$ cat src/rtl/pair_frame_receiver_pkg.sv
// Shared types for the operand-pair serial receiver: FSM states, pair struct, limits.
package pair_pkg;
  localparam int PAIR_W = 2;
  localparam int ERR_CNT_MAX = 255;

  typedef enum logic [1:0] {IDLE, SHIFT, PARITY, HOLD} state_t;

  typedef struct packed {
    logic [PAIR_W-1:0] a;
    logic [PAIR_W-1:0] b;
  } pair_t;
endpackage

$ cat src/rtl/pair_frame_receiver_frame_shifter.sv
// Data path of the receiver: 2W-bit MSB-first shift register, bit counter and running parity.
module frame_shifter
  import pair_pkg::*;
#(
  parameter int W = PAIR_W
) (
  input  logic clk,
  input  logic rst,
  input  logic clear,
  input  logic shift_en,
  input  logic bit_in,
  output logic done,
  output logic parity,
  output pair_t pair
);
  localparam int CW = (2 * W > 1) ? $clog2(2 * W) : 1;

  logic [2*W-1:0] shreg;
  logic [CW-1:0]  cnt;

  // clear only restarts counting; the register keeps the previous pair until overwritten
  always_ff @(posedge clk or posedge rst) begin
    if (rst) begin
      shreg  <= '0;
      cnt    <= '0;
      parity <= 1'b0;
    end else if (clear) begin
      cnt    <= '0;
      parity <= 1'b0;
    end else if (shift_en) begin
      shreg  <= {shreg[2*W-2:0], bit_in};
      cnt    <= cnt + 1'b1;
      parity <= parity ^ bit_in;
    end
  end

  assign done = shift_en && (cnt == CW'(2 * W - 1));
  assign pair = shreg;
endmodule

$ cat src/rtl/pair_frame_receiver.sv
// Framed serial-to-parallel operand-pair receiver with valid/ready output handshake.
// Optional parity check and error counter enabled by defining PAIR_PARITY_EN.
module pair_frame_receiver
  import pair_pkg::*;
#(
  parameter int W = PAIR_W
) (
  input  logic         clk,
  input  logic         rst,
  input  logic         ser_in,
  input  logic         ser_valid,
  output logic         ser_ready,
  output logic [W-1:0] pair_a,
  output logic [W-1:0] pair_b,
  output logic         pair_valid,
  input  logic         pair_ready,
  output logic         par_err,
  output logic [7:0]   err_cnt
);
  state_t state;
  logic   accept;
  logic   clear;
  logic   shift_en;
  logic   done;
  logic   par_acc;
  pair_t  pair;

  assign accept   = ser_valid && ser_ready;
  assign clear    = (state == IDLE) && accept && ser_in;
  assign shift_en = (state == SHIFT) && accept;

  frame_shifter #(.W(W)) u_shifter (
    .clk     (clk),
    .rst     (rst),
    .clear   (clear),
    .shift_en(shift_en),
    .bit_in  (ser_in),
    .done    (done),
    .parity  (par_acc),
    .pair    (pair)
  );

  assign pair_a = pair.a;
  assign pair_b = pair.b;

`ifdef PAIR_PARITY_EN
  logic       par_err_q;
  logic [7:0] err_cnt_q;
  assign par_err = par_err_q;
  assign err_cnt = err_cnt_q;
`else
  logic unused_par;
  assign unused_par = par_acc;
  assign par_err    = 1'b0;
  assign err_cnt    = '0;
`endif

  always_ff @(posedge clk or posedge rst) begin
    if (rst) begin
      state      <= IDLE;
      ser_ready  <= 1'b1;
      pair_valid <= 1'b0;
`ifdef PAIR_PARITY_EN
      par_err_q  <= 1'b0;
      err_cnt_q  <= '0;
`endif
    end else begin
`ifdef PAIR_PARITY_EN
      par_err_q <= 1'b0;
`endif
      case (state)
        IDLE: if (accept && ser_in) state <= SHIFT;
        SHIFT: begin
          if (done) begin
`ifdef PAIR_PARITY_EN
            state      <= PARITY;
`else
            state      <= HOLD;
            pair_valid <= 1'b1;
            ser_ready  <= 1'b0;
`endif
          end
        end
        PARITY: begin
`ifdef PAIR_PARITY_EN
          if (accept) begin
            if (ser_in == par_acc) begin
              state      <= HOLD;
              pair_valid <= 1'b1;
              ser_ready  <= 1'b0;
            end else begin
              state     <= IDLE;
              par_err_q <= 1'b1;
              if (err_cnt_q != 8'(ERR_CNT_MAX)) err_cnt_q <= err_cnt_q + 8'd1;
            end
          end
`else
          state <= IDLE;
`endif
        end
        HOLD: begin
          if (pair_ready) begin
            state      <= IDLE;
            pair_valid <= 1'b0;
            ser_ready  <= 1'b1;
          end
        end
        default: state <= IDLE;
      endcase
    end
  end
endmodule

$ cat config.mk
export PLATFORM = ihp-sg13g2
export DESIGN_NAME = pair_frame_receiver
export DESIGN_NICKNAME = d
export VERILOG_FILES = /design/src/rtl/pair_frame_receiver_pkg.sv /design/src/rtl/pair_frame_receiver_frame_shifter.sv /design/src/rtl/pair_frame_receiver.sv
export SDC_FILE = /design/constraint.sdc
export NUM_CORES = 1
export LEC_CHECK = 0
export BUFFER_PORTS_ARGS = -buffer_cell sg13g2_buf_4
export CAP_MARGIN = 20
export CORE_AREA = 20 20 83 86
export CTS_CLUSTER_DIAMETER = 30
export DETAILED_ROUTE_END_ITERATION = 8
export DIE_AREA = 0 0 103 106
export PLACE_DENSITY = 0.41
export REMOVE_ABC_BUFFERS = 1
export SLEW_MARGIN = 0
export SYNTH_ARGS = -nofsm -noshare
export SYNTH_HDL_FRONTEND = slang
export SYNTH_SLANG_ARGS = --single-unit
$ cat constraint.sdc
create_clock -name clk -period 2.3 [get_ports clk]
set_input_delay 0.115 -clock clk [delete_from_list [all_inputs] [get_ports clk]]
set_output_delay 0.115 -clock clk [all_outputs]
set_load 0.02 [all_outputs]
==> impl_metrics.csv, run 1 <==
group,metric,value,unit
timing,hold_violations,0,
run_status,status,"finished, final reports clean",
floorplan,io_pins,20,
placement,portBuffers,10,
clocking,hold_buffers,0,
yosys,synth_most_common_cell,"dfrbpq_1",
timing,clock.fmax,1200,MHz
worst_setup_path,path_cells,"nor3_2 > nand2_2 > mux2_1",
worst_setup_path,slowest_delay,220,ps
global_route,grt.overflow.total,0,
worst_setup_path,cp_top_family,"simple AND/OR/NAND/NOR gates",
timing,setup_violations,0,
power,p_leak,173,nW
worst_setup_path,arrival,880,ps
worst_setup_path,required,2340,ps
drt,drt_iter0_markers,17,
final_layout,multi_input_area,274,um2
placement,gp_congestion,0.487,
timing,max-slew-margin-rel,0.902,
drt,wirelength,1500,um
drt,wl_per_cell,24.1,um
worst_setup_path,crit_type,"reg2reg",
final_layout,diodes,0,
timing,fanout_violations,0,
timing,rsz0062_at_grt,"false",
floorplan,start_util,0.231,
run,maxCapViolations,0,
floorplan,rows,16,
hold_path,hp-start,"ser_in",
timing,setup_slack,1470,ps
yosys,synth_area_leaders,"dfrbpq_1 (56%), mux2_1 (8.3%), buf_1 (7.5%)",
yosys,synth_warnings,1,
drt,drtAntennaViolNets,0,
clocking,cts_resized,0,
timing,min_period,835,ps
clocking,htreeDepth,1,
timing,skew,3.45,ps
yosys,synth-seq-area-share,0.563,
final_layout,n_fill_cell,266,
floorplan,dieArea,0.0109,mm2
final_layout,design_area,0.00104,mm2
yosys,synth_top_area_share,0.563,
global_route,grt_max_degree,9,
timing,fin_crit_sh,0.363,
timing,hold-worst-slack,156,ps
floorplan,fp.dieW,103,um
global_route,antenna_found_initial,0,
global_route,gr-usage-all-layers,0.0212,
yosys,yosys_register_bits,10,
yosys,synthesis.area,871,um2
yosys,synth_common_cells,"dfrbpq_1 (10), buf_1 (9), inv_1 (5)",
timing,setup_tns,0,ps
final_layout,ff_latch_area,490,um2
clocking,cts_tree,"done",
worst_setup_path,critical_path.startpoint,"state[1]$_DFFE_PP0P_",
yosys,syn_inst,49,
drt,via_count,312,
clocking,clk_pin_slew,60,ps
drt,drc,0,
clocking,cts_root_buf,"buf_2",
final_layout,drive_gt1_frac,0.258,
yosys,avgSynthCellArea,17.8,um2
hold_path,hp-class,"in2reg",
timing,slew_viol_final,0,
clocking,postCtsSetupBuffers,0,
worst_setup_path,worstSetupStartpointType,"register",
clocking,clock_latency,160,ps
power,ir_drop,2120,uV
worst_setup_path,path_buf_inv,0,
worst_setup_path,r2r_start,"state[1]$_DFFE_PP0P_",
floorplan,die_h,106,um
worst_setup_path,cp_max_fo,5,
clocking,cts.path.max_buffers,2,
global_route,grt_pass1_wl,2330,um
placement,dp.final_hpwl,1220,um
worst_setup_path,slowest_stage,"dfrbpq_1",
final_layout,synthToLayoutAreaGrowth,19.8,%
final_layout,final_nets,69,
yosys,ys_types,19,
worst_setup_path,ff2ff_setup_slack,1470,ps
worst_setup_path,cp-end-kind,"register",
drt,first_pass_iters,2,
yosys,synthFlopType,"dfrbpq_1",
placement,post-place-ws,1500,ps
global_route,grt_pass1_vias,346,
clocking,cts_made_buffers,3,
floorplan,nWellTaps,0,
floorplan,core_area,0.00377,mm2
yosys,post-synth-top-area-cell,"dfrbpq_1",
power,power.density,620,mW/mm2
drt,via_per_inst,5.03,
placement,dpl_cell_area,0.00102,mm2
clocking,cts.sinks,10,
timing,worstMarginPinSlew,246,ps
[layout make-up]
class	count	share of cell area
sequential	10	0.470
multi-input combinational	23	0.263
timing repair buffer	11	0.146
tie	9	0.0626
inverter	6	0.0330
clock buffer	3	0.0261
[tightest hold or removal path: stages]
cell,delay (ps)
buf_4,60
a22oi_1,70
inv_1,40
[stage by stage]
| step | power [W] | std cells | util |
|---|---|---|---|
| 5_1_grt | 0.000685 | 62 | 0.276 |
| 6_report | 0.000647 | 62 | 0.276 |
| 4_1_cts | 0.000654 | 62 | 0.276 |
| 2_1_floorplan | 0.000501 | 48 | - |
| 3_3_place_gp | 0.000596 | 59 | 0.269 |
| 3_5_place_dp | 0.000592 | 59 | 0.269 |
[flip-flops by register name (all words and copies together) (netlist names)]
name and cells:
u_shifter.pair 4, state 2, u_shifter.cnt 2, pair_valid 1, ser_ready 1
[cell families (layout without fill, tap and decap cells)]
logic type,after synthesis,in the layout,synth area share
other cells,1,9,0.00833
compound gates,7,7,0.0833
mux,4,4,0.0833
buf+inv,15,20,0.115
simple gates,12,12,0.148
flops,10,10,0.563
[per-layer routing]
layer	GRT usage	up-vias	routed length [um]	share of wire
Metal2	0.0469	131	741	0.50
Metal4	0	0	0	0
Metal1	-	181	-	-
Metal5	0	-	0	0
Metal3	0.0388	0	754	0.50
[path summary, 6_finish.rpt]
check | end | cells past startpoint
min in group asynchronous | u_shifter.pair[2]$_DFFE_PP0P_ | 2
worst min-delay path | state[0]$_DFFE_PP0P_ | 3
worst max-delay path | u_shifter.pair[0]$_DFFE_PP0P_ | 3
max in group asynchronous | u_shifter.pair[0]$_DFFE_PP0P_ | 3
worst min register to register | pair_valid$_DFFE_PP0P_ | 1
worst max register to register | u_shifter.pair[0]$_DFFE_PP0P_ | 3
[cell usage in the layout, fill, tap and decap left out]
| cell | netlist | routed |
|---|---|---|
| nand4_1 | 1 | 1 |
| a22oi_1 | 1 | 1 |
| inv_2 | 1 | 1 |
| nand2b_1 | 1 | 1 |
| buf_2 | 0 | 3 |
| nand3_1 | 3 | 3 |
| a21oi_1 | 1 | 1 |
| o21ai_1 | 3 | 3 |
| nor2_1 | 1 | 1 |
| and4_1 | 1 | 1 |
| buf_1 | 9 | 1 |
| a21o_1 | 2 | 2 |
| dfrbpq_1 | 10 | 10 |
| nand2_1 | 1 | 1 |
| tielo | 1 | 9 |
| nand3b_1 | 2 | 2 |
| nor3_2 | 1 | 1 |
| mux2_1 | 4 | 4 |
| buf_4 | 0 | 10 |
| inv_1 | 5 | 5 |
| nand2_2 | 1 | 1 |
[report_power, final]
part	internal [W]	total, W	switching, W
registers	0.000342	0.000388	0.0000455
logic	0.000107	0.000196	0.0000883
clock network	0.0000260	0.0000632	0.0000370
(Power assumes the default switching activity.)
==> inputs of run 2 (changes only) <==
==> constraint.sdc (replaced) <==
create_clock -name clk -period 0.8 [get_ports clk]
set_input_delay 0.04 -clock clk [delete_from_list [all_inputs] [get_ports clk]]
set_output_delay 0.04 -clock clk [all_outputs]
set_load 0.02 [all_outputs]
==> impl_metrics.csv, run 2 (synthesis gave the netlist of run 1 again) <==
group,metric,value,unit
run_status,status,"finished, final reports clean",
clocking,cts.sinks,10,
floorplan,die_h,106,um
global_route,grt_max_degree,8,
floorplan,fp.dieW,103,um
power,power.density,1740,mW/mm2
timing,worstMarginPinSlew,123,ps
power,p_leak,171,nW
timing,min_period,740,ps
final_layout,layout_commonest_cell,"buf_4",
clocking,cts_tree,"done",
drt,first_pass_iters,2,
worst_setup_path,ff2ff_setup_slack,60,ps
run,maxCapViolations,0,
worst_setup_path,r2r_end,"u_shifter.pair[1]$_DFFE_PP0P_",
drt,wirelength,1590,um
drt,wl_per_cell,23.8,um
worst_setup_path,crit_type,"reg2reg",
global_route,grt_pass1_vias,369,
final_layout,post-route-util,0.289,
worst_setup_path,worstSetupStartpointType,"register",
clocking,htreeDepth,1,
final_layout,final_nets,74,
final_layout,design_area,0.00109,mm2
clocking,clk_pin_slew,60,ps
timing,setup_violations,0,
drt,drc,0,
placement,dp.final_hpwl,1320,um
clocking,clock_latency,160,ps
final_layout,layout_common_cells,"buf_4 (11), tielo (9), dfrbpq_1 (9), inv_1 (5)",
placement,portBuffers,10,
global_route,grt.overflow.total,0,
timing,fin_crit_sh,0.924,
hold_path,holdPathStages,3,
drt,drtAntennaViolNets,0,
final_layout,n_fill_cell,266,
hold_path,hp-class,"in2reg",
final_layout,diodes,0,
timing,skew,0.254,ps
worst_setup_path,ff2ff_path_depth,3,
worst_setup_path,required,850,ps
clocking,cts_root_buf,"buf_2",
worst_setup_path,cp_max_fo,5,
timing,rsz0062_at_grt,"true",
timing,fanout_violations,0,
worst_setup_path,arrival,790,ps
floorplan,start_util,0.231,
drt,via_per_inst,5.28,
global_route,antenna_found_initial,0,
final_layout,largest_register_ffs,4,
final_layout,synthToLayoutAreaGrowth,25.2,%
clocking,cts_made_buffers,3,
placement,gp_congestion,0.487,
power,power.total,0.00190,W
hold_path,hp-start,"ser_in",
clocking,hold_buffers,0,
timing,slew_viol_final,0,
floorplan,dieArea,0.0109,mm2
drt,via_count,354,
clocking,cts.path.max_buffers,2,
drt,drt_iter0_markers,6,
floorplan,core_area,0.00377,mm2
timing,hold_violations,0,
worst_setup_path,r2r_start,"state[1]$_DFFE_PP0P_",
global_route,gr-usage-all-layers,0.0233,
timing,clock.fmax,1350,MHz
floorplan,nWellTaps,0,
global_route,grt_pass1_wl,2520,um
final_layout,drive_gt1_frac,0.284,
floorplan,io_pins,20,
worst_setup_path,cp-end-kind,"register",
floorplan,rows,16,
timing,max-slew-margin-rel,0.951,
placement,dpl_cell_area,0.00105,mm2
power,ir_drop,14100,uV
hold_path,holdPathEnd,"state[0]$_DFFE_PP0P_",
[run 2: cell count changes in the layout (fill, tap and decap cells not counted)]
cell      change
buf_2         +1
buf_1         +3
dfrbpq_1      -1
dfrbpq_2      +1
buf_4         +1
[run 2: worst max-delay path: stages (launching register included)]
cell and delay, ps:
dfrbpq_2 210, nor3_2 130, nand2_2 130, mux2_1 160
[run 2: worst max-delay path by stage]
stage	end	startpoint	slack, ps	cells after the start
after floorplan	u_shifter.pair[0]$_DFFE_PP0P_	state[1]$_DFFE_PP0P_	60	3
after global placement	state[1]$_DFFE_PP0P_	state[1]$_DFFE_PP0P_	60	4
after detailed placement	state[1]$_DFFE_PP0P_	state[1]$_DFFE_PP0P_	50	4
after CTS	state[1]$_DFFE_PP0P_	state[1]$_DFFE_PP0P_	20	4
after global routing	state[1]$_DFFE_PP0P_	state[1]$_DFFE_PP0P_	-0.8	4
final	u_shifter.pair[1]$_DFFE_PP0P_	state[1]$_DFFE_PP0P_	60	3
[run 2: layout make-up]
cell class / instances / area [um2] / area share
Clock buffer: 3 / 27.2 / 0.0250
Inverter: 6 / 34.5 / 0.0316
Multi-Input combinational cell: 23 / 274 / 0.251
Sequential cell: 10 / 492 / 0.451
Tie cell: 9 / 65.3 / 0.0599
Timing Repair Buffer: 16 / 198 / 0.181
[run 2: repair_timing]
action,4_1_cts,5_1_grt
setup buffers,0,2
gates resized for setup,0,2
setup endpoints to repair,0,4
[run 2: power breakdown]
group | switching, W | internal (W)
registers | 0.000124 | 0.000988
logic | 0.000276 | 0.000336
clock network | 0.000103 | 0.0000746
[run 2: per-stage QoR]
stage	hold WS, ps	setup WS [ps]	setup TNS, ps	std cells
floorplan	165	63.3	0	48
global placement	250	55.6	0	62
detailed placement	251	46.0	0	62
CTS	67.4	24.6	0	65
global route	70.3	-0.796	-0.796	67
finish	73.2	60.5	0	67
[run 2: layer usage]
layer | wire (um) | up-vias | GRT usage | part of all wire
Metal5 | 0 | - | 0 | 0
Metal4 | 2 | 0 | 0 | 0.0013
Metal3 | 758 | 2 | 0.0372 | 0.48
Metal2 | 834 | 160 | 0.0593 | 0.52
Metal1 | - | 192 | - | -
==> inputs of run 3 (changes only) <==
--- a/config.mk
+++ b/config.mk
@@ -7,11 +7,13 @@
 export LEC_CHECK = 0
 export BUFFER_PORTS_ARGS = -buffer_cell sg13g2_buf_4
 export CAP_MARGIN = 20
+export CELL_PAD_IN_SITES_DETAIL_PLACEMENT = 0
+export CELL_PAD_IN_SITES_GLOBAL_PLACEMENT = 2
 export CORE_AREA = 20 20 83 86
 export CTS_CLUSTER_DIAMETER = 30
 export DETAILED_ROUTE_END_ITERATION = 8
 export DIE_AREA = 0 0 103 106
-export PLACE_DENSITY = 0.41
+export PLACE_DENSITY = 0.59
 export REMOVE_ABC_BUFFERS = 1
 export SLEW_MARGIN = 0
 export SYNTH_ARGS = -nofsm -noshare
==> impl_metrics.csv, run 3 (synthesis gave the netlist of run 1 again) <==
group,metric,value,unit
clocking,cts.sinks,10,
timing,worstMarginPinSlew,121,ps
clocking,clock_latency,160,ps
drt,first_pass_iters,4,
drt,wl_per_cell,23.8,um
floorplan,core_area,0.00377,mm2
clocking,hold_buffers,0,
final_layout,layout_common_cells,"buf_4 (10), dfrbpq_1 (10), tielo (9), inv_1 (5), buf_2 (5)",
power,p_leak,173,nW
drt,via_count,340,
timing,clock.fmax,1340,MHz
placement,portBuffers,10,
worst_setup_path,path_cells,"nor3_2 > buf_2 > nand4_1 > nand3_1",
global_route,antenna_found_initial,0,
clocking,cts.path.max_buffers,2,
drt,drtAntennaViolNets,0,
timing,setup_violations,0,
placement,post-place-ws,58.0,ps
timing,setup_slack,53.1,ps
timing,fanout_violations,0,
worst_setup_path,crit_type,"reg2reg",
floorplan,dieArea,0.0109,mm2
clocking,clk_pin_slew,60,ps
run_status,status,"finished, final reports clean",
run,maxCapViolations,0,
global_route,grt_pass1_vias,368,
timing,setup_tns,0,ps
floorplan,start_util,0.231,
worst_setup_path,slowest_stage,"dfrbpq_1",
final_layout,final_nets,72,
timing,min_period,747,ps
worst_setup_path,required,840,ps
worst_setup_path,path_buf_inv,1,
worst_setup_path,arrival,790,ps
clocking,cts_made_buffers,3,
hold_path,hp-class,"in2reg",
worst_setup_path,worstSetupStartpointType,"register",
final_layout,drive_gt1_frac,0.277,
timing,slew_viol_final,0,
timing,hold_violations,0,
power,ir_drop,4550,uV
drt,wirelength,1550,um
drt,via_per_inst,5.23,
worst_setup_path,cp-end-kind,"register",
worst_setup_path,cp_max_fo,3,
global_route,grt_pass1_wl,2420,um
worst_setup_path,cp.depth,4,
worst_setup_path,cp_top_family,"simple AND/OR/NAND/NOR gates",
global_route,grt_max_degree,8,
timing,skew,3.13,ps
timing,fin_crit_sh,0.934,
timing,max-slew-margin-rel,0.952,
placement,dp.final_hpwl,1300,um
floorplan,io_pins,20,
worst_setup_path,slowest_delay,200,ps
placement,gp_congestion,0.502,
clocking,postCtsSetupBuffers,0,
drt,drt_iter0_markers,19,
final_layout,synthToLayoutAreaGrowth,22.7,%
clocking,cts_root_buf,"buf_2",
floorplan,nWellTaps,0,
hold_path,holdPathStages,3,
final_layout,largest_register_ffs,4,
power,power.density,1760,mW/mm2
floorplan,fp.dieW,103,um
drt,drc,0,
floorplan,rows,16,
floorplan,die_h,106,um
final_layout,diodes,0,
clocking,cts_tree,"done",
global_route,grt.overflow.total,0,
timing,rsz0062_at_grt,"false",
clocking,htreeDepth,1,
global_route,gr-usage-all-layers,0.0220,
worst_setup_path,ff2ff_path_depth,4,
## run 3: cell types whose count changed in the layout (fill, tap and decap cells not counted)
cell      previous run  this run
buf_2                4         5
dfrbpq_1             9        10
dfrbpq_2             1         0
buf_4               11        10
buf_1                4         2
## run 3: where the power goes
part	switching (W)	internal, W	total [W]
clock	0.000101	0.0000746	0.000176
combinational	0.000266	0.000326	0.000592
sequential	0.000124	0.000985	0.00111
total	0.000491	0.00139	0.00188
## run 3: path summary, 6_finish.rpt
| path | start | endpoint | slack, ps |
|---|---|---|---|
| worst max-delay path | state[1]$_DFFE_PP0P_ | u_shifter.cnt[1]$_DFFE_PP0P_ | 50 |
| worst max register to register | state[1]$_DFFE_PP0P_ | u_shifter.cnt[1]$_DFFE_PP0P_ | 50 |
| max in group asynchronous | rst | u_shifter.pair[1]$_DFFE_PP0P_ | 460 |
| min in group asynchronous | rst | pair_valid$_DFFE_PP0P_ | 150 |
| worst min register to register | pair_valid$_DFFE_PP0P_ | pair_valid$_DFFE_PP0P_ | 320 |
| worst min-delay path | ser_in | state[0]$_DFFE_PP0P_ | 70 |
## run 3: what timing repair did
| item | in CTS | in global routing |
|---|---|---|
| gates resized for setup | 0 | 1 |
| endpoints found under the hold margin | 0 | 0 |
| endpoints found under the setup margin | 0 | 1 |
## run 3: final cells by class
| type | instances | area, um2 |
|---|---|---|
| Sequential cell | 10 | 490 |
| Clock buffer | 3 | 27.2 |
| Fill cell | 264 | 2710 |
| Timing Repair Buffer | 14 | 178 |
| Multi-Input combinational cell | 23 | 274 |
| Inverter | 6 | 34.5 |
| Tie cell | 9 | 65.3 |
## run 3: through the flow
stage               power (W)  utilization  std cells  cell area (um2)  hold WS [ps]
finish                0.00188        0.283         65             1070          74.3
global route          0.00199        0.283         65             1070          67.8
CTS                   0.00190        0.283         65             1070          73.4
detailed placement    0.00173        0.275         62             1040           246
global placement      0.00173        0.275         62             1040           253
floorplan             0.00144            -         48              864           165
## run 3: layer usage
layer   wire length (um)  global-route usage  vias to the layer above  part of all wire
Metal2               807              0.0547                      148              0.52
Metal5                 0                   0                        -                 0
Metal4                22                   0                        0             0.014
Metal1                 -                   -                      188                 -
Metal3               718              0.0359                        4              0.46
## run 3: worst reg2reg max path: cells and delay by family (launching register included)
kind / cells / stage delay, ps
flip-flops: 1 / 200
buffers and inverters: 1 / 120
AND/OR/NAND/NOR: 3 / 310
